This design was run with modified .lib files in place of the original ASAP7 PDK's. Gate delays, capacitances and power were changed (see the excerpt below), so these are not the results of the original ASAP7. The PDK's .lef, .gds and wire RC files are unchanged.

===== config.mk =====
export PLATFORM = asap7
export DESIGN_NAME = bus_frame_bridge
export DESIGN_NICKNAME = d
export VERILOG_FILES = /design/src/rtl/bus_frame_pkg.sv /design/src/rtl/frame_phase_counter.sv /design/src/rtl/bus_frame_bridge.sv
export SDC_FILE = /design/constraint.sdc
export NUM_CORES = 1
export LEC_CHECK = 0
export BC_NLDM_LIB_FILES = /design/modified/asap7sc7p5t_AO_RVT_FF_nldm_211120.lib /design/modified/asap7sc7p5t_INVBUF_RVT_FF_nldm_220122.lib /design/modified/asap7sc7p5t_OA_RVT_FF_nldm_211120.lib /design/modified/asap7sc7p5t_SIMPLE_RVT_FF_nldm_211120.lib /design/modified/asap7sc7p5t_SEQ_RVT_FF_nldm_220123.lib
export BUFFER_PORTS_ARGS = -buffer_cell BUFx2_ASAP7_75t_R
export CAP_MARGIN = 25
export CORE_AREA = 1.2 1.2 16.4 13.6
export CORNER = BC
export CTS_CLUSTER_SIZE = 8
export DETAILED_ROUTE_END_ITERATION = 7
export DIE_AREA = 0 0 17.6 14.8
export HOLD_SLACK_MARGIN = 3.0
export PLACE_DENSITY = 0.91
export RECOVER_POWER = 100
export SKIP_CTS_REPAIR_TIMING = 1
export SLEW_MARGIN = 40
export SYNTH_ARGS = -nofsm -noshare
export SYNTH_HDL_FRONTEND = slang
export SYNTH_SLANG_ARGS = --single-unit

===== constraint.sdc =====
# times in ps, capacitances in fF
create_clock -name clk -period 530 [get_ports clk]
set_input_delay 53 -clock clk [delete_from_list [all_inputs] [get_ports clk]]
set_output_delay 53 -clock clk [all_outputs]
set_load 5 [all_outputs]

===== src/rtl/bus_frame_pkg.sv =====
// rtl/bus_frame_pkg.sv - frame phase numbering, memory FSM states and return-lane helper
package bus_frame_pkg;

  localparam int FRAME_LEN = 10;

  localparam logic [3:0] PH_IDLE = 4'd0;
  localparam logic [3:0] PH_A0   = 4'd1;
  localparam logic [3:0] PH_A1   = 4'd2;
  localparam logic [3:0] PH_A2   = 4'd3;
  localparam logic [3:0] PH_A3   = 4'd4;
  localparam logic [3:0] PH_RW   = 4'd5;
  localparam logic [3:0] PH_D0   = 4'd6;
  localparam logic [3:0] PH_D1   = 4'd7;
  localparam logic [3:0] PH_D2   = 4'd8;
  localparam logic [3:0] PH_D3   = 4'd9;

  typedef enum logic [1:0] {
    IDLE   = 2'd0,
    RD_REQ = 2'd1,
    WR_REQ = 2'd2
  } mem_state_t;

  // Read data returns MSB first, one byte per data phase.
  function automatic logic [7:0] return_lane(input logic [31:0] word, input logic [3:0] ph);
    case (ph)
      PH_D0:   return word[31:24];
      PH_D1:   return word[23:16];
      PH_D2:   return word[15:8];
      PH_D3:   return word[7:0];
      default: return 8'h00;
    endcase
  endfunction

endpackage


===== src/rtl/frame_phase_counter.sv =====
// rtl/frame_phase_counter.sv - free-running 0..9 frame phase counter with realignment load
module frame_phase_counter
  import bus_frame_pkg::*;
(
  input  logic       clk,
  input  logic       rst,
  input  logic       frame_sync,
  output logic [3:0] phase
);

  always_ff @(posedge clk or posedge rst) begin
    if (rst) begin
      phase <= PH_IDLE;
    end else if (frame_sync) begin
      phase <= PH_A0;
    end else if (phase >= 4'(FRAME_LEN - 1)) begin
      phase <= PH_IDLE;
    end else begin
      phase <= phase + 4'd1;
    end
  end

endmodule


===== src/rtl/bus_frame_bridge.sv =====
// rtl/bus_frame_bridge.sv - decodes pin-multiplexed CPU frames into 32-bit memory accesses
module bus_frame_bridge
  import bus_frame_pkg::*;
#(
  parameter logic [7:0] IDLE_BYTE = 8'h00,
  parameter int          ADDR_W    = 32
) (
  input  logic              clk,
  input  logic              rst,
  input  logic              frame_sync,
  input  logic [7:0]        pin_addr,
  input  logic [7:0]        pin_data_in,
  output logic [7:0]        pin_data_out,
  output logic              pin_data_oe,
  output logic [3:0]        phase,
  output logic              mem_req,
  output logic              mem_we,
  output logic [ADDR_W-1:0] mem_addr,
  output logic [31:0]       mem_wdata,
  input  logic [31:0]       mem_rdata,
  input  logic              mem_ready,
  output logic              frame_done,
  output logic              late_err
);

  logic [23:0] addr_buf;
  logic [23:0] wdata_buf;
  logic [31:0] addr_full;
  logic        we_l;
  logic [31:0] rbuf;
  logic [31:0] rbuf_next;
  logic        late_set;
  logic        ret_oe_next;
  logic [7:0]  ret_byte_next;
  mem_state_t  state;
  mem_state_t  state_next;

  frame_phase_counter u_phase (
    .clk        (clk),
    .rst        (rst),
    .frame_sync (frame_sync),
    .phase      (phase)
  );

  assign addr_full = {pin_addr, addr_buf};

  // mem_addr/mem_wdata update once per frame so a write still pending into
  // the next frame's address phases keeps a stable address and data.
  always_ff @(posedge clk or posedge rst) begin
    if (rst) begin
      addr_buf  <= '0;
      wdata_buf <= '0;
      we_l      <= 1'b0;
      mem_addr  <= '0;
      mem_wdata <= '0;
    end else begin
      case (phase)
        PH_A0: begin
          addr_buf[7:0]  <= pin_addr;
          wdata_buf[7:0] <= pin_data_in;
        end
        PH_A1: begin
          addr_buf[15:8]  <= pin_addr;
          wdata_buf[15:8] <= pin_data_in;
        end
        PH_A2: begin
          addr_buf[23:16]  <= pin_addr;
          wdata_buf[23:16] <= pin_data_in;
        end
        PH_A3: begin
          mem_addr  <= addr_full[ADDR_W-1:0];
          mem_wdata <= {pin_data_in, wdata_buf};
        end
        PH_RW:   we_l <= pin_addr[0];
        default: ;
      endcase
    end
  end

  always_comb begin
    state_next    = state;
    rbuf_next     = rbuf;
    late_set      = 1'b0;
    ret_oe_next   = 1'b0;
    ret_byte_next = IDLE_BYTE;
    mem_req       = (state != IDLE);
    mem_we        = (state == WR_REQ);

    if (phase == PH_A3) begin
      // Speculative read always takes the port; an unfinished write is lost.
      state_next = RD_REQ;
      if (state == WR_REQ && !mem_ready) begin
        late_set = 1'b1;
      end
    end else if (phase == PH_RW) begin
      state_next = pin_addr[0] ? WR_REQ : IDLE;
      if (mem_ready) begin
        rbuf_next = mem_rdata;
      end else begin
        rbuf_next = '0;
        late_set  = 1'b1;
      end
    end else if (state == WR_REQ && mem_ready) begin
      state_next = IDLE;
    end

    // The direction bit is still on the pins at the edge ending PH_RW.
    if (!frame_sync) begin
      if ((phase == PH_RW && !pin_addr[0]) ||
          (phase >= PH_D0 && phase <= PH_D2 && !we_l)) begin
        ret_oe_next   = 1'b1;
        ret_byte_next = return_lane(rbuf_next, phase + 4'd1);
      end
    end
  end

  always_ff @(posedge clk or posedge rst) begin
    if (rst) begin
      state        <= IDLE;
      rbuf         <= '0;
      late_err     <= 1'b0;
      pin_data_oe  <= 1'b0;
      pin_data_out <= IDLE_BYTE;
      frame_done   <= 1'b0;
    end else begin
      state        <= state_next;
      rbuf         <= rbuf_next;
      late_err     <= late_err | late_set;
      pin_data_oe  <= ret_oe_next;
      pin_data_out <= ret_byte_next;
      frame_done   <= (phase == PH_D3) && !frame_sync;
    end
  end

endmodule


===== asap7_excerpts/config.mk =====
# From asap7/config.mk (excerpt)
# The design's config.mk overrides what is set with ?=.
export DONT_USE_CELLS          = *x1p*_ASAP7* *xp*_ASAP7*
export DONT_USE_CELLS          += SDF* ICG*
export PLACE_DENSITY ?= 0.60
export MIN_ROUTING_LAYER       ?= M2
export MIN_CLK_ROUTING_LAYER   ?= M4
export MAX_ROUTING_LAYER       ?= M7

===== asap7_excerpts/tech.lef =====
# From asap7/lef/asap7_tech_1x_201209.lef (excerpt)
LAYER M2
  TYPE ROUTING ;
  DIRECTION HORIZONTAL ;
  WIDTH 0.018 ;
  PITCH 0.045 0.036 ;
END M2
LAYER M3
  TYPE ROUTING ;
  DIRECTION VERTICAL ;
  PITCH 0.036 ;
  WIDTH 0.018 ;
END M3
LAYER M4
  TYPE ROUTING ;
  DIRECTION HORIZONTAL ;
  PITCH 0.048 ;
  WIDTH 0.024 ;
END M4
LAYER M5
  TYPE ROUTING ;
  DIRECTION VERTICAL ;
  PITCH 0.048 ;
  WIDTH 0.024 ;
END M5
LAYER M6
  TYPE ROUTING ;
  DIRECTION HORIZONTAL ;
  PITCH 0.064 ;
  WIDTH 0.032 ;
END M6
LAYER M7
  TYPE ROUTING ;
  DIRECTION VERTICAL ;
  PITCH 0.064 ;
  WIDTH 0.032 ;
  TYPE ROUTING ;
  DIRECTION VERTICAL ;
END M7
# From asap7/lef/asap7sc7p5t_28_R_1x_220121a.lef (excerpt)
SITE asap7sc7p5t
  CLASS CORE ;
  SIZE 0.054 BY 0.270 ;
END asap7sc7p5t

===== asap7_excerpts/setRC.tcl =====
# From asap7/setRC.tcl (excerpt)
# Resistance in kohm and capacitance in fF, per um of wire. Final timing uses extracted values instead.
set_layer_rc -layer M2 -resistance 4.62311E-02 -capacitance 1.84542E-01
set_layer_rc -layer M3 -resistance 3.63251E-02 -capacitance 1.53955E-01
set_layer_rc -layer M4 -resistance 2.03083E-02 -capacitance 1.89434E-01
set_layer_rc -layer M5 -resistance 1.93005E-02 -capacitance 1.71593E-01
set_layer_rc -layer M6 -resistance 1.18619E-02 -capacitance 1.76146E-01
set_layer_rc -layer M7 -resistance 1.25311E-02 -capacitance 1.47030E-01
set_wire_rc -signal -resistance 3.23151E-02 -capacitance 1.73323E-01
set_wire_rc -clock -resistance 5.13971E-02 -capacitance 1.44549E-01

===== asap7_excerpts/modified/cells.lib =====
/* modified .lib: these are not the original PDK's values */
/* An excerpt, not the whole library; the values are the modified ones that the flow read. Cells:
   for some kinds of gate, the type with the most instances after synthesis (run 1). Some cells of
   the worst setup path after layout (run 1) are included. Delay tables are given for some arcs of
   that path, cut to the rows and columns near its slews and loads. Of an arc's conditions, only
   those that set its delay on the path are kept. Further tables are examples, with their first few
   index points only. All files have the units and conditions of the first. Other cells, attributes
   and tables are omitted. */
/* /design/modified/asap7sc7p5t_AO_RVT_FF_nldm_211120.lib (modified) */
library (asap7sc7p5t_AO_RVT_FF_nldm_211120) {
  delay_model : table_lookup;
  capacitive_load_unit (1,ff);
  leakage_power_unit : "1pW";
  time_unit : "1ps";
  voltage_unit : "1V";
  input_threshold_pct_fall : 50;
  input_threshold_pct_rise : 50;
  nom_voltage : 0.77;
  output_threshold_pct_fall : 50;
  output_threshold_pct_rise : 50;
  slew_lower_threshold_pct_fall : 10;
  slew_lower_threshold_pct_rise : 10;
  slew_upper_threshold_pct_fall : 90;
  slew_upper_threshold_pct_rise : 90;
  lu_table_template (delay_template_7x7_x1) {
    variable_1 : input_net_transition;
    variable_2 : total_output_net_capacitance;
  }
  cell (AO21x1_ASAP7_75t_R) {
    area : 0.08748;
    leakage_power () {
      value : 172.232;
    }
    pin (Y) {
      direction : output;
      function : "(A1 * A2) + (B)";
      timing () {
        related_pin : "A1";
        timing_sense : positive_unate;
        timing_type : combinational;
        cell_rise (delay_template_7x7_x1) {
          index_1 ("5, 10");
          index_2 ("0.72, 1.44, 2.88");
          values ( \
            "17.2277, 20.4058, 26.0984", \
            "18.4544, 21.6377, 27.3227" \
          );
        }
      }
    }
    pin (A1) {
      direction : input;
      capacitance : 0.73781;
    }
    pin (A2) {
      direction : input;
      capacitance : 0.754666;
    }
    pin (B) {
      direction : input;
      capacitance : 0.755011;
    }
  }
}
/* /design/modified/asap7sc7p5t_INVBUF_RVT_FF_nldm_220122.lib (modified) */
library (asap7sc7p5t_INVBUF_RVT_FF_nldm_211120) {
  lu_table_template (delay_template_7x7_x1) {
    variable_1 : input_net_transition;
    variable_2 : total_output_net_capacitance;
  }
  cell (BUFx2_ASAP7_75t_R) {
    area : 0.0729;
    pin (Y) {
      direction : output;
      function : "A";
      timing () {
        related_pin : "A";
        timing_sense : positive_unate;
        timing_type : combinational;
        cell_fall (delay_template_7x7_x1) {
          index_1 ("80, 160, 320");
          index_2 ("23.04, 46.08, 92.16");
          values ( \
            "90.19, 132.688, 217.393", \
            "106.07, 148.505, 233.528", \
            "129.452, 172.025, 257.245" \
          );
        }
      }
    }
    pin (A) {
      direction : input;
      capacitance : 0.611665;
    }
  }
  cell (BUFx3_ASAP7_75t_R) {
    area : 0.08748;
    leakage_power () {
      value : 251.797;
    }
    pin (Y) {
      direction : output;
      function : "A";
    }
    pin (A) {
      direction : input;
      capacitance : 0.735124;
    }
  }
  cell (INVx1_ASAP7_75t_R) {
    area : 0.04374;
    leakage_power () {
      value : 57.7307;
    }
    pin (Y) {
      direction : output;
      function : "!A";
      timing () {
        related_pin : "A";
        timing_sense : negative_unate;
        timing_type : combinational;
        cell_fall (delay_template_7x7_x1) {
          index_1 ("80, 160, 320");
          index_2 ("2.88, 5.76");
          values ( \
            "25.2221, 37.4082", \
            "32.196, 48.1359", \
            "40.1618, 61.9324" \
          );
        }
      }
    }
    pin (A) {
      direction : input;
      capacitance : 0.799948;
    }
  }
}
/* /design/modified/asap7sc7p5t_OA_RVT_FF_nldm_211120.lib (modified) */
library (asap7sc7p5t_OA_RVT_FF_nldm_211120) {
  lu_table_template (delay_template_7x7_x1) {
    variable_1 : input_net_transition;
    variable_2 : total_output_net_capacitance;
  }
  power_lut_template (power_template_7x7_x1) {
    variable_1 : input_transition_time;
    variable_2 : total_output_net_capacitance;
  }
  cell (OA21x2_ASAP7_75t_R) {
    area : 0.10206;
    leakage_power () {
      value : 201.268;
    }
    pin (Y) {
      direction : output;
      function : "(A1 * B) + (A2 * B)";
      timing () {
        related_pin : "B";
        timing_sense : positive_unate;
        timing_type : combinational;
        when : "(A1 * !A2)";
        cell_rise (delay_template_7x7_x1) {
          index_1 ("20, 40, 80, 160");
          index_2 ("1.44, 2.88, 5.76");
          values ( \
            "22.5286, 25.558, 30.7732", \
            "25.8385, 28.9469, 34.2398", \
            "30.6022, 33.7732, 39.1431", \
            "36.9496, 40.3237, 45.8382" \
          );
        }
      }
      internal_power () {
        related_pin : "B";
        when : "(!A1 * A2)";
        rise_power (power_template_7x7_x1) {
          index_1 ("5, 10, 20");
          index_2 ("1.44, 2.88");
          values ( \
            "0.179091, 0.187379", \
            "0.174225, 0.181962", \
            "0.170302, 0.175839" \
          );
        }
      }
    }
    pin (A1) {
      direction : input;
      capacitance : 0.661642;
    }
    pin (A2) {
      direction : input;
      capacitance : 0.693884;
    }
    pin (B) {
      direction : input;
      capacitance : 0.680863;
    }
  }
}
/* /design/modified/asap7sc7p5t_SIMPLE_RVT_FF_nldm_211120.lib (modified) */
library (asap7sc7p5t_SIMPLE_RVT_FF_nldm_250407) {
  lu_table_template (delay_template_7x7) {
    variable_1 : input_net_transition;
    variable_2 : total_output_net_capacitance;
  }
  power_lut_template (power_template_7x7) {
    variable_1 : input_transition_time;
    variable_2 : total_output_net_capacitance;
  }
  cell (AND3x1_ASAP7_75t_R) {
    area : 0.08748;
    cell_leakage_power : 144.44;
    leakage_power () {
      value : 144.44;
    }
    pin (Y) {
      direction : output;
      function : "(A * B * C)";
    }
    pin (A) {
      direction : input;
      capacitance : 0.679455;
    }
    pin (B) {
      direction : input;
      capacitance : 0.636945;
    }
    pin (C) {
      direction : input;
      capacitance : 0.671234;
    }
  }
  cell (AND4x1_ASAP7_75t_R) {
    area : 0.10206;
    pin (Y) {
      direction : output;
      function : "(A * B * C * D)";
      timing () {
        related_pin : "C";
        timing_sense : positive_unate;
        timing_type : combinational;
        cell_fall (delay_template_7x7) {
          index_1 ("40, 80");
          index_2 ("11.52, 23.04, 46.08");
          values ( \
            "56.2196, 88.7228, 153.663", \
            "63.1532, 95.7114, 160.628" \
          );
        }
      }
    }
    pin (A) {
      direction : input;
      capacitance : 0.683894;
    }
    pin (B) {
      direction : input;
      capacitance : 0.638413;
    }
    pin (C) {
      direction : input;
      capacitance : 0.636595;
    }
    pin (D) {
      direction : input;
      capacitance : 0.655258;
    }
  }
  cell (NAND2x1_ASAP7_75t_R) {
    area : 0.08748;
    cell_leakage_power : 143.855;
    leakage_power () {
      value : 143.855;
    }
    pin (Y) {
      direction : output;
      function : "(!A) + (!B)";
      timing () {
        related_pin : "B";
        timing_sense : negative_unate;
        timing_type : combinational;
        cell_rise (delay_template_7x7) {
          index_1 ("80, 160");
          index_2 ("0.72, 1.44, 2.88");
          values ( \
            "29.0169, 36.68, 48.7879", \
            "41.1058, 50.9651, 67.0897" \
          );
        }
      }
      internal_power () {
        related_pin : "B";
        rise_power (power_template_7x7) {
          index_1 ("5, 10, 20");
          index_2 ("0.72, 1.44");
          values ( \
            "0.157985, 0.172729", \
            "0.144092, 0.156883", \
            "0.13918, 0.146832" \
          );
        }
      }
    }
    pin (A) {
      direction : input;
      capacitance : 1.54294;
    }
    pin (B) {
      direction : input;
      capacitance : 1.54519;
    }
  }
  cell (NOR2x1_ASAP7_75t_R) {
    area : 0.08748;
    cell_leakage_power : 49.084;
    leakage_power () {
      value : 49.084;
    }
    pin (Y) {
      direction : output;
      function : "(!A * !B)";
      timing () {
        related_pin : "A";
        timing_sense : negative_unate;
        timing_type : combinational;
        cell_rise (delay_template_7x7) {
          index_1 ("5, 10, 20");
          index_2 ("0.72, 1.44");
          values ( \
            "7.07036, 9.03887", \
            "8.34035, 10.3717", \
            "9.97651, 12.3984" \
          );
        }
      }
    }
    pin (A) {
      direction : input;
      capacitance : 1.37269;
    }
    pin (B) {
      direction : input;
      capacitance : 1.39128;
    }
  }
  cell (OR4x1_ASAP7_75t_R) {
    area : 0.10206;
    cell_leakage_power : 114.727;
    leakage_power () {
      value : 114.727;
    }
    pin (Y) {
      direction : output;
      function : "(A) + (B) + (C) + (D)";
      timing () {
        related_pin : "A";
        timing_sense : positive_unate;
        timing_type : combinational;
        cell_rise (delay_template_7x7) {
          index_1 ("5, 10, 20");
          index_2 ("0.72, 1.44, 2.88");
          values ( \
            "9.96841, 12.0266, 15.8866", \
            "11.3927, 13.4534, 17.3247", \
            "13.3561, 15.4579, 19.3621" \
          );
        }
      }
    }
    pin (A) {
      direction : input;
      capacitance : 0.637222;
    }
    pin (B) {
      direction : input;
      capacitance : 0.595236;
    }
    pin (C) {
      direction : input;
      capacitance : 0.593964;
    }
    pin (D) {
      direction : input;
      capacitance : 0.61153;
    }
  }
  cell (TIEHIx1_ASAP7_75t_R) {
    area : 0.04374;
    cell_leakage_power : 1.90266;
    leakage_power () {
      value : 1.90266;
    }
    pin (H) {
      direction : output;
      function : "1";
    }
  }
  cell (XOR2x2_ASAP7_75t_R) {
    area : 0.16038;
    cell_leakage_power : 258.661;
    leakage_power () {
      value : 258.661;
    }
    pin (Y) {
      direction : output;
      function : "(A * !B) + (!A * B)";
      timing () {
        related_pin : "A";
        timing_sense : non_unate;
        timing_type : combinational;
        cell_rise (delay_template_7x7) {
          index_1 ("5, 10, 20");
          index_2 ("1.44, 2.88, 5.76");
          values ( \
            "37.7881, 42.0173, 49.2166", \
            "40.1885, 44.4244, 51.6222", \
            "44.3631, 48.6025, 55.8049" \
          );
        }
      }
    }
    pin (A) {
      direction : input;
      capacitance : 0.965951;
    }
    pin (B) {
      direction : input;
      capacitance : 1.04929;
    }
  }
}
/* /design/modified/asap7sc7p5t_SEQ_RVT_FF_nldm_220123.lib (modified) */
library (asap7sc7p5t_SEQ_RVT_FF_nldm_220123) {
  lu_table_template (delay_template_7x7) {
    variable_1 : input_net_transition;
    variable_2 : total_output_net_capacitance;
  }
  power_lut_template (passive_power_template_7x1) {
    variable_1 : input_transition_time;
  }
  cell (DFFASRHQNx1_ASAP7_75t_R) {
    area : 0.37908;
    leakage_power () {
      value : 432.823;
    }
    pin (QN) {
      direction : output;
      function : "IQN";
      timing () {
        related_pin : "CLK";
        timing_sense : non_unate;
        timing_type : rising_edge;
        cell_rise (delay_template_7x7) {
          index_1 ("20, 40");
          index_2 ("11.52, 23.04, 46.08");
          values ( \
            "92.8238, 129.993, 203.472", \
            "97.5681, 134.76, 208.121" \
          );
        }
      }
    }
    pin (CLK) {
      direction : input;
      capacitance : 0.593719;
      internal_power () {
        when : "(!D * !RESETN * !SETN * !QN)";
        rise_power (passive_power_template_7x1) {
          index_1 ("5, 10");
          values ( \
            "0.244185, 0.240652" \
          );
        }
      }
    }
    pin (D) {
      direction : input;
      capacitance : 0.735646;
    }
    pin (RESETN) {
      direction : input;
      capacitance : 0.947433;
    }
    pin (SETN) {
      direction : input;
      capacitance : 1.37406;
    }
    ff (IQN,IQNN) {
      clear : "!SETN";
      clocked_on : "CLK";
      next_state : "!D";
      preset : "!RESETN";
    }
  }
}

Results with the modified .lib:
# Word-level counts from Yosys, hierarchy flattened
# Index checks and enable logic that the tools add are counted.
# classes
add_sub_neg	1
div_mod_pow	0
n_reduce_logical	13
n_mux	18
n_lt_le_gt_ge	3
n_shift	0
eq_ne	11
multipliers	0
bitwise	1
# ops
op	n
$mux W32	3
$pmux W8 S4	1
$eq A4 B3 Y1 const B	4
$mux W8	2
$eq A4 B4 Y1 const B	3
$eq A4 B2 Y1 const B	2
$mux W2	4
$mux W4	2
$logic_and A1 B1 Y1	6
$mux W1	6
$add A4 B1 Y4 const B	1
$eq A4 B1 Y1 const B	1
$ge A4 B3 Y1 const B	1
$ge A4 B4 Y1 const B	1
$le A4 B4 Y1 const B	1
$logic_not A1 Y1	4
$reduce_bool A3 Y1	1
$eq A2 B2 Y1 const B	1
$reduce_bool A2 Y1	1
$logic_or A1 B1 Y1	1
$or A1 B1 Y1	1
# totals
romBits	0
ff_bits	162
mem_count	0
latch_bits	0
ramBits	0
output_inout_bits	81

# Logic depth before layout (Yosys ltp)
# Gate-level depths: netlist (run 1).
# depth
word_depth	6
ltp_mapped	8
ltp_nobuf	4

# Cells and area by module
# A second synthesis (run 1) with hierarchy kept.
# unflattened
cells_unflattened	674
hier_area_um2	102.541
# modules_own_cells
module	cells_each	area_each_um2	instances	seq_area_each_um2
bus_frame_bridge	653	99.567	1	56.862
frame_phase_counter	21	2.974	1	1.516

# Least setup slack after synthesis (run 1)
# No wires, ideal clock.
# synth_path
kind	register -> register
from	register u_phase.phase[3]
to	register addr_buf[23]
stages_incl_launch_ff	8
path_buffers	3
required_time_ps	512.0
path_slack_ps	270.9
synth_period_minus_slack_ps	259.1
setup_time_ps	18.0
arrival_ps	241.1
cell_sequence	DFFASRHQNx1 BUFx6f INVx2 OR4x1 BUFx3 BUFx3 NAND2x1 OA21x2
# synth_between
elab_chain_cells	1
# synth_lines
element	line	rtl
from (decl)	frame_phase_counter.sv:8	output logic [3:0] phase
from (signal assigned)	frame_phase_counter.sv:19	phase <= phase + 4'd1;
$eq A4 B2 Y1	bus_frame_bridge.sv:57	case (phase)
to (signal assigned)	bus_frame_bridge.sv:67	addr_buf[23:16] <= pin_addr;
to (decl)	bus_frame_bridge.sv:26	logic [23:0] addr_buf;
# No other way between the ends.
# A chain may end at the register's enable or synchronous reset.

# Final worst setup path (run 1)
# layout_path
from	register u_phase.phase[2]
to	register mem_wdata[14]
# layout_between
elab_chain_cells	1
# layout_lines
element	line	rtl
$eq A4 B3 Y1	bus_frame_bridge.sv:57	
to (signal assigned)	bus_frame_bridge.sv:72	mem_wdata <= {pin_data_in, wdata_buf};
to (decl)	bus_frame_bridge.sv:19	output logic [31:0] mem_wdata,
# No other way between the ends.

# Cells and area after synthesis (run 1), for the excerpt's cell types
# synth_cell_usage
cell	n	area_um2
DFFASRHQNx1	154	58.378
OA21x2	113	11.533
INVx1	109	4.768
NAND2x1	100	8.748
AO21x1	29	2.537
AND3x1	25	2.187
BUFx3	23	2.012
OR4x1	20	2.041
BUFx2	15	1.094
AND4x1	7	0.714
NOR2x1	2	0.175
XOR2x2	1	0.160
TIEHIx1	1	0.044
other types (16)	69	8.442
total	668	102.833

# Cell delays on the worst setup path of the routed design (run 1)
# Extracted parasitics: loads include the wires, and delays are computed at the effective capacitance, not at the whole load.
# layout_path_start
kind	register -> register
launch_clk_at_ps	105.7
# layout_path_arcs
cell	arc	edges	wire_delay_in_ps	input_transition_ps	load_cap_fF	cell_delay_ps
DFFASRHQNx1	CLK to QN	rise to rise	0.0	21.7	11.94	93.8
INVx1	A to Y	rise to fall	1.1	98.4	5.71	39.1
AND4x1	C to Y	fall to fall	0.4	52.5	21.13	81.8
BUFx2	A to Y	fall to fall	2.3	141.2	33.03	116.9
NAND2x1	B to Y	fall to rise	7.5	149.1	0.87	41.4
OA21x2	B to Y	rise to rise	0.1	45.4	0.95	25.4
# layout_capture
arrival_ps	515.6
required_time_ps	618.5
path_slack_ps	102.9

Results with the modified .lib:
==> results of run 1 <==
[metal layers]
layer / global-route usage (%) / vias up / share of wire [%]
M1: - / 2720 / -
M2: 22.1 / 4006 / 32
M3: 17.5 / 670 / 50
M4: 4.29 / 81 / 15
M5: 1.82 / 0 / 3.1
M6: 0 / 0 / 0
M7: 0 / - / 0
[power groups by stage]
stage / sequential (mW) / combinational, mW / clock [mW]
after floorplan: 0.615 / 0.521 / 0
after global placement: 0.625 / 0.648 / 0
after detailed placement: 0.628 / 0.654 / 0
after CTS: 0.618 / 0.657 / 0.386
after global routing: 0.628 / 0.701 / 0.401
final: 0.620 / 0.672 / 0.385
[cell families after synthesis]
family / count (synthesis)
AOI/OAI and AO/OA: 167
and+or+nand+nor: 184
xor gates and xnor gates: 1
buffers and inverters: 161
other: 1
DFF: 154
[sequential cells by signal, indices dropped and copies added (netlist names), 2 cells and up]
name	count
pin_data_out	8
rbuf	24
mem_addr	32
mem_wdata	32
u_phase.phase	4
addr_buf	24
state	2
wdata_buf	24
[placed cells by master, fill, tap and decap left out, types with 7 or more instances in the layout]
cell type | synthesis | routed
AO21x1 | 29 | 29
BUFx2 | 15 | 246
AND4x1 | 7 | 7
OR2x2 | 18 | 18
INVx1 | 109 | 112
BUFx10 | 0 | 16
AOI221x1 | 8 | 8
OR4x1 | 20 | 20
OA21x2 | 113 | 113
TIEHIx1 | 1 | 154
NAND2x1 | 100 | 101
DFFASRHQNx1 | 154 | 154
AND3x1 | 25 | 25
[stage by stage]
step | hold WS (ps) | setup slack, ps
final | 9.78 | 103
after detailed placement | 59.6 | 184
after CTS | -29.2 | 165
after global placement | 59.5 | 136
after floorplan | 55.8 | 125
after global routing | 7.89 | 87.0
[synth_stat cells]
master and number:
AND2x2 3, AND3x1 25, AND4x1 7, AND5x1 1
AO21x1 29, AOI21x1 4, AOI221x1 8, AOI22x1 1
BUFx12f 3, BUFx2 15, BUFx3 23, BUFx4f 3
BUFx6f 4, DFFASRHQNx1 154, INVx1 109, INVx2 4
NAND2x1 100, NAND2x2 1, NAND3x1 1, NOR2x1 2
OA211x2 6, OA21x2 113, OA22x2 2, OAI21x1 4
OR2x2 18, OR3x1 6, OR4x1 20, TIEHIx1 1
XOR2x2 1
[critical path: cells and delay by family, from the launching register on]
family | cells | cell delay, ps
simple gates | 2 | 123
compound gates | 1 | 25
flops | 1 | 94
buf+inv | 2 | 156
[how the worst max path moves through the flow]
stage / to / cells past startpoint
detailed placement: wdata_buf[13]$_DFFE_PP0P_ / 4
floorplan: addr_buf[0]$_DFFE_PP0P_ / 1
CTS: phase[0] / 2
finish: mem_wdata[14]$_DFFE_PP0P_ / 5
global route: mem_wdata[18]$_DFFE_PP0P_ / 5
global placement: wdata_buf[13]$_DFFE_PP0P_ / 4
[final cells by class]
type                       count  area (µm²)
fill                         845        53.7
tie                          154        6.74
inverter                     113        4.96
tap                           90        2.62
clock inverter                12        1.12
multi-input combinational    352        34.5
timing repair buffer         246        18.0
sequential                   154        58.4
clock buffer                  20        3.67
==> impl_metrics.ini, run 1 <==
[synthesis]
yosysUniqueCellTypes = 29
ys_warn_count = 1
avgSynthCellArea_um2 = 0.154
synth_top_area_share_pct = 56.8
synth_area_leader_cell = DFFASRHQNx1
synth_compound_area_share_pct = 17.3
syn_inst = 668
synthXorXnorAreaFrac_pct = 0.156
yosysSeqAreaShare_pct = 56.8
ys_ff_latch = 154
syn-cell-area_um2 = 103
synth-simple-area-share_pct = 16.2
synthAdderAreaFrac_pct = 0
ys_top_cells_by_area = DFFASRHQNx1 57%, OA21x2 11%, NAND2x1 8.5%
synth_comb_area_leader = compound AO/OA/AOI/OAI gates

[cells_and_area]
n_antenna_cell = 0
fin_util_pct = 70.8
final_cell_area_um2 = 130
drive_gt1_share_pct = 40.2
nets = 1090
area_growth_pct = 26.4
finalNonFillerCells = 1141

[detailed_routing]
final_antenna_net_count = 0
m4_wirelength_um = 322
num_vias = 7477
wl_per_cell_um = 1.92
drt_iter0_drc = 167
vias_per_cell = 6.55
drt-total-wl_um = 2190
dr.pass1.iters = 4
m2Wirelength_um = 703
drc = 0
dr_wl_m3_um = 1100

[grt]
grt_max_degree = 58
gr-total-overflow = 0
grt_pass1_vias = 6127
grtUsageTotal_pct = 9.26
grt_pass1_wl_um = 3090

[timing]
slew_viol_final = 108
tightest_slew_ps = 374
finalSetupViolations = 0
fin_skew_ps = 5.99
finalHoldViolCount = 0
max-slew-margin-rel_pct = -17.0
tns_ps = 0
min_period_over_period_pct = 80.6
fmax_mhz = 2340
rsz0062_at_grt = no
min_period_ps = 427

[placement]
dpl_cell_area_um2 = 118
dp_hpwl_um = 1410
placedCellCount = 1001
port_buffers = 132
gp_congestion = 0.543

[floorplanning]
die_h_um = 14.8
dieArea_um2 = 260
coreArea_um2 = 184
die_w_um = 17.6
io_pins = 133
start_util_pct = 56.0
num_rows = 45

[setup_path]
rrSetupSlack_ps = 103
r2r-end = mem_wdata[14]$_DFFE_PP0P_
rr_startpoint = u_phase.phase[2]$_DFF_PP0_
critPathSlowestCell = BUFx2
cp-start-kind = register
r2r_cells = 5
critPathRequiredTime_ps = 618
crit_chain = INVx1 -> AND4x1 -> BUFx2 -> NAND2x1 -> OA21x2
cp-end-kind = register
worstSetupPathType = register to register
path_max_fanout = 28
arrival_ps = 516
max_stage_delay_ps = 117
crit_path_start = u_phase.phase[2]$_DFF_PP0_

[power]
swShare_pct = 44.6
clockPowerShare_pct = 22.9
p_per_area_nw_per_um2 = 12900
seq_power_share_pct = 37.0
switching_power_mw = 0.748
finalPower_mw = 1.68
power_frac_comb_pct = 40.1
p_int_mw = 0.929
p_leak_nw = 122
ir_drop_v = 0.00521

[clock_tree]
cts_tree = built
htree_levels = 4
cts_root_buf = BUFx4
numCtsBuffers = 17
cts_buffer_depth = 2
insertion_delay_ps = 106
clk_pin_slew_worst_paths_ps = 22
numClockSinks = 154

[hold_path]
hp-class = primary input to register
hold_end = pin_data_out[5]$_DFF_PP0_
hold_depth = 5
worstHoldStart = mem_rdata[29]

[flow_run]
cap_violations = 1

[status]
violations = max-capacitance violations, max-slew violations
run_status = finished with violations
Power figures use the tool's default switching activity.
==> run 2, diff against run 1 <==
--- a/config.mk
+++ b/config.mk
@@ -8,13 +8,13 @@
 export BC_NLDM_LIB_FILES = /design/modified/asap7sc7p5t_AO_RVT_FF_nldm_211120.lib /design/modified/asap7sc7p5t_INVBUF_RVT_FF_nldm_220122.lib /design/modified/asap7sc7p5t_OA_RVT_FF_nldm_211120.lib /design/modified/asap7sc7p5t_SIMPLE_RVT_FF_nldm_211120.lib /design/modified/asap7sc7p5t_SEQ_RVT_FF_nldm_220123.lib
 export BUFFER_PORTS_ARGS = -buffer_cell BUFx2_ASAP7_75t_R
 export CAP_MARGIN = 25
-export CORE_AREA = 1.2 1.2 16.4 13.6
+export CORE_AREA = 1.2 1.2 17.2 14.3
 export CORNER = BC
 export CTS_CLUSTER_SIZE = 8
 export DETAILED_ROUTE_END_ITERATION = 7
-export DIE_AREA = 0 0 17.6 14.8
+export DIE_AREA = 0 0 18.4 15.5
 export HOLD_SLACK_MARGIN = 3.0
-export PLACE_DENSITY = 0.91
+export PLACE_DENSITY = 0.87
 export RECOVER_POWER = 100
 export SKIP_CTS_REPAIR_TIMING = 1
 export SLEW_MARGIN = 40
==> constraint.sdc (replaced) <==
# times in ps, capacitances in fF
create_clock -name clk -period 380 [get_ports clk]
set_input_delay 38 -clock clk [delete_from_list [all_inputs] [get_ports clk]]
set_output_delay 38 -clock clk [all_outputs]
set_load 5 [all_outputs]
Results with the modified .lib:
==> run 2 against run 1 <==
The flow now finishes without violations; critical path depth did not move; clock power rose by 41%; cell count rose by 6.0%; combinational power rose by 44%; routed wire length rose by 4.9%; critical endpoint is now mem_addr[1]$_DFFE_PP0P_.
==> impl_metrics.ini, run 2 (synthesis results as in run 1) <==
[setup_path]
arrival_ps = 454
worstSetupPathType = register to register
max_stage_delay_ps = 101
cp-end-kind = register
path_max_fanout = 16
cp-start-kind = register
crit_family = simple AND/OR/NAND/NOR gates
critPathRequiredTime_ps = 470
crit_chain = INVx2 -> AND4x1 -> BUFx2 -> NAND2x1 -> OA21x2
worst-path-buf-inv = 2
critPathSlowestCell = DFFASRHQNx1

[timing]
fmax_mhz = 2740
slew_viol_final = 0
tightest_slew_ps = 215
holdWs_ps = 7.69
fin_skew_ps = 6.96
rsz0062_at_grt = no
min_period_ps = 365
min_period_over_period_pct = 95.9
max-slew-margin-rel_pct = 32.9
finalHoldViolCount = 0
finalSetupViolations = 0
tns_ps = 0

[floorplanning]
start_util_pct = 50.9
dieArea_um2 = 285
coreArea_um2 = 202
num_rows = 47
die_h_um = 15.5
die_w_um = 18.4
io_pins = 133

[detailed_routing]
m2Wirelength_um = 783
drt_iter0_drc = 177
wl_per_cell_um = 1.90
dr_wl_m3_um = 1170
dr.pass1.iters = 3
drc = 0
vias_per_cell = 6.41
drt-total-wl_um = 2300
m4_wirelength_um = 287
final_antenna_net_count = 0
num_vias = 7756

[clock_tree]
cts_buffer_depth = 2
htree_levels = 4
cts_tree = built
cts_root_buf = BUFx4
insertion_delay_ps = 108
clk_pin_slew_worst_paths_ps = 22
numClockSinks = 154
numCtsBuffers = 17

[grt]
grtUsageTotal_pct = 8.62
grt_pass1_vias = 6305
gr-total-overflow = 0
grt_max_degree = 69
grt_pass1_wl_um = 3200

[power]
seq_power_share_pct = 36.3
p_leak_nw = 131
swShare_pct = 44.7
clockPowerShare_pct = 22.9
power_frac_comb_pct = 40.8
switching_power_mw = 1.06
ir_drop_v = 0.00860
p_int_mw = 1.31
p_per_area_nw_per_um2 = 17500

[placement]
gp_congestion = 0.555
port_buffers = 132
dp_hpwl_um = 1450

[cells_and_area]
n_antenna_cell = 0
drive_gt1_share_pct = 43.7
fin_util_pct = 67.0
nets = 1155
fillers = 889
mostFrequentLayoutCells = 307 x BUFx2, 154 x DFFASRHQNx1, 154 x TIEHIx1
layout_commonest_cell = BUFx2
top_regs = mem_addr x32, mem_wdata x32
area_growth_pct = 31.7

[status]
run_status = completed

[hold_path]
hp-class = primary input to register

[flow_run]
cap_violations = 0
## run 2: area by class of cell
cell class              count  area, µm²  area share (%)
flip-flops and latches    154       58.4            43.1
multi-input cells         352       34.6            25.5
repair buffers            311       23.1            17.0
tie cells                 154       6.74            4.97
inverters                 113       4.96            3.66
clock buffers              21       3.70            2.73
well taps                  94       2.74            2.02
clock inverters            11       1.31           0.969
## run 2: worst register-to-register path, stage by stage (launching register included)
cell,delay (ps)
DFFASRHQNx1,101
INVx2,26
AND4x1,75
BUFx2,83
NAND2x1,37
OA21x2,25
## run 2: per-layer routing
metal	share of wire (%)	vias up	track usage [%]
M3	51	609	16.0
M2	34	4222	20.7
M4	12	75	3.67
M1	-	2850	-
M7	0	-	0
M5	2.7	0	2.16
M6	0	0	0
## run 2: power by group through the flow
stage / registers [mW] / logic (mW) / clock network [mW]
2_1_floorplan: 0.854 / 0.727 / 0
3_3_place_gp: 0.871 / 0.910 / 0
3_5_place_dp: 0.874 / 0.918 / 0
4_1_cts: 0.860 / 0.923 / 0.546
5_1_grt: 0.875 / 1.01 / 0.565
6_report: 0.862 / 0.970 / 0.543
## run 2: stage by stage
stage	std cells	cell area, µm²	power (mW)	worst slack, ps
2_1_floorplan	821	110	1.58	121
3_3_place_gp	1016	119	1.78	72.7
3_5_place_dp	1016	119	1.79	68.3
4_1_cts	1048	124	2.33	54.1
5_1_grt	1210	135	2.45	12.9
6_report	1210	135	2.38	15.5
## run 2: path summary, 6_finish.rpt
| check | startpoint | end | slack, ps | depth (start not counted) |
|---|---|---|---|---|
| setup / recovery | u_phase.phase[2]$_DFF_PP0_ | mem_addr[1]$_DFFE_PP0P_ | 15 | 5 |
| hold / removal | mem_rdata[15] | rbuf[15]$_DFF_PP0_ | 8 | 5 |
| setup reg to reg | u_phase.phase[2]$_DFF_PP0_ | mem_addr[1]$_DFFE_PP0P_ | 15 | 5 |
| hold reg to reg | late_err$_DFF_PP0_ | late_err$_DFF_PP0_ | 60 | 2 |
| max in group asynchronous | rst | addr_buf[9]$_DFFE_PP0P_ | 147 | 6 |
| min in group asynchronous | rst | rbuf[7]$_DFF_PP0_ | 39 | 5 |
==> run 3, diff against run 2 <==
--- a/config.mk
+++ b/config.mk
@@ -15,7 +15,7 @@
 export DIE_AREA = 0 0 18.4 15.5
 export HOLD_SLACK_MARGIN = 3.0
 export PLACE_DENSITY = 0.87
-export RECOVER_POWER = 100
+export RECOVER_POWER = 50
 export SKIP_CTS_REPAIR_TIMING = 1
 export SLEW_MARGIN = 40
 export SYNTH_ARGS = -nofsm -noshare
Results with the modified .lib:
==> run 3 against run 2 <==
Global-route usage unchanged; highest routed layer unchanged; sequential power barely moved; hold slack improved by 0.14 ps; first-iteration DRC count rose by 8.5%; largest power group unchanged; sequential cell count did not move; clock power barely moved; non-clock buffer count is the same.
==> impl_metrics.ini, run 3 (synthesis results as in run 1) <==
[status]
run_status = completed

[detailed_routing]
m4_wirelength_um = 290
dr.pass1.iters = 4
final_antenna_net_count = 0
drc = 0
vias_per_cell = 6.43
m2Wirelength_um = 783
num_vias = 7784
routed.top_layer = M5
drt_iter0_drc = 192
wl_per_cell_um = 1.91
dr_wl_m3_um = 1170
drt-total-wl_um = 2310

[timing]
finalHoldViolCount = 0
fmax_mhz = 2810
slew_viol_final = 0
tightest_slew_ps = 215
tns_ps = 0
finalSetupViolations = 0
min_period_over_period_pct = 93.7
max-slew-margin-rel_pct = 32.7
min_period_ps = 356
fin_skew_ps = 6.97
rsz0062_at_grt = no

[placement]
port_buffers = 132
dp_hpwl_um = 1450
gp_congestion = 0.555

[grt]
grt_pass1_wl_um = 3200
grtUsageTotal_pct = 8.62
gr-total-overflow = 0
grt_pass1_vias = 6305
grt_max_degree = 69

[cells_and_area]
fin_util_pct = 67.1
area_growth_pct = 31.9
n_antenna_cell = 0
drive_gt1_share_pct = 44.0
nets = 1155
top_regs = mem_addr x32, mem_wdata x32
layout_commonest_cell = BUFx2
fillers = 881
mostFrequentLayoutCells = 302 x BUFx2, 154 x DFFASRHQNx1, 154 x TIEHIx1

[clock_tree]
insertion_delay_ps = 108
cts_buffer_depth = 2
cts_tree = built
clk_pin_slew_worst_paths_ps = 22
numClockSinks = 154
htree_levels = 4
numCtsBuffers = 17
cts_root_buf = BUFx4

[floorplanning]
die_w_um = 18.4
coreArea_um2 = 202
die_h_um = 15.5
dieArea_um2 = 285
io_pins = 133
num_rows = 47
start_util_pct = 50.9

[setup_path]
cp-end-kind = register
path_max_fanout = 17
arrival_ps = 456
worstSetupPathType = register to register
cp-start-kind = register
critPathRequiredTime_ps = 480

[power]
ir_drop_v = 0.00860
finalPower_mw = 2.38
p_per_area_nw_per_um2 = 17500
p_leak_nw = 131

[flow_run]
cap_violations = 0

[hold_path]
hp-class = primary input to register
-- run 3: path summary, 6_finish.rpt --
path                       cells after the start  slack [ps]                   endpoint                  startpoint
setup / recovery                               5          24  pin_data_out[4]$_DFF_PP0_  u_phase.phase[1]$_DFF_PP0_
hold / removal                                 5           8         rbuf[15]$_DFF_PP0_               mem_rdata[15]
setup reg to reg                               5          24  pin_data_out[4]$_DFF_PP0_  u_phase.phase[1]$_DFF_PP0_
hold reg to reg                                2          60         late_err$_DFF_PP0_          late_err$_DFF_PP0_
max in group asynchronous                      6         146    addr_buf[9]$_DFFE_PP0P_                         rst
min in group asynchronous                      5          40  pin_data_out[7]$_DFF_PP0_                         rst
-- run 3: routing by layer --
layer / vias up / track usage [%]
M7: - / 0
M2: 4261 / 20.7
M6: 0 / 0
M5: 0 / 2.16
M4: 76 / 3.67
M3: 597 / 16.0
M1: 2850 / -
-- run 3: cell type report --
class	instances	area [µm²]	share of cell area (%)
Tie cell	154	6.74	4.97
Multi-Input combinational cell	352	34.6	25.5
Clock buffer	21	3.70	2.73
Inverter	113	4.99	3.68
Sequential cell	154	58.4	43.1
Tap cell	94	2.74	2.02
Timing Repair Buffer	311	23.1	17.1
Clock inverter	11	1.31	0.968
-- run 3: where the power goes --
group	internal (mW)	switching, mW	total [mW]
Clock	0.251	0.293	0.544
Sequential	0.687	0.175	0.862
Combinational	0.376	0.594	0.970
Total	1.31	1.06	2.38
-- run 3: worst max-delay path, stage by stage, from the launching register on --
cell         delay (ps)
DFFASRHQNx1         105
NAND2x2              63
OR3x1                35
AO21x1               65
AOI221x1             38
BUFx2                37
-- run 3: stage by stage --
step | cell area, µm² | instances | hold slack, ps | setup WS, ps
2_1_floorplan | 110 | 821 | 40.8 | 121
3_5_place_dp | 119 | 1016 | 59.7 | 68.3
6_report | 136 | 1210 | 7.83 | 24.0
5_1_grt | 136 | 1210 | 3.24 | 19.1
3_3_place_gp | 119 | 1016 | 59.5 | 72.7
4_1_cts | 124 | 1048 | -44.5 | 54.1
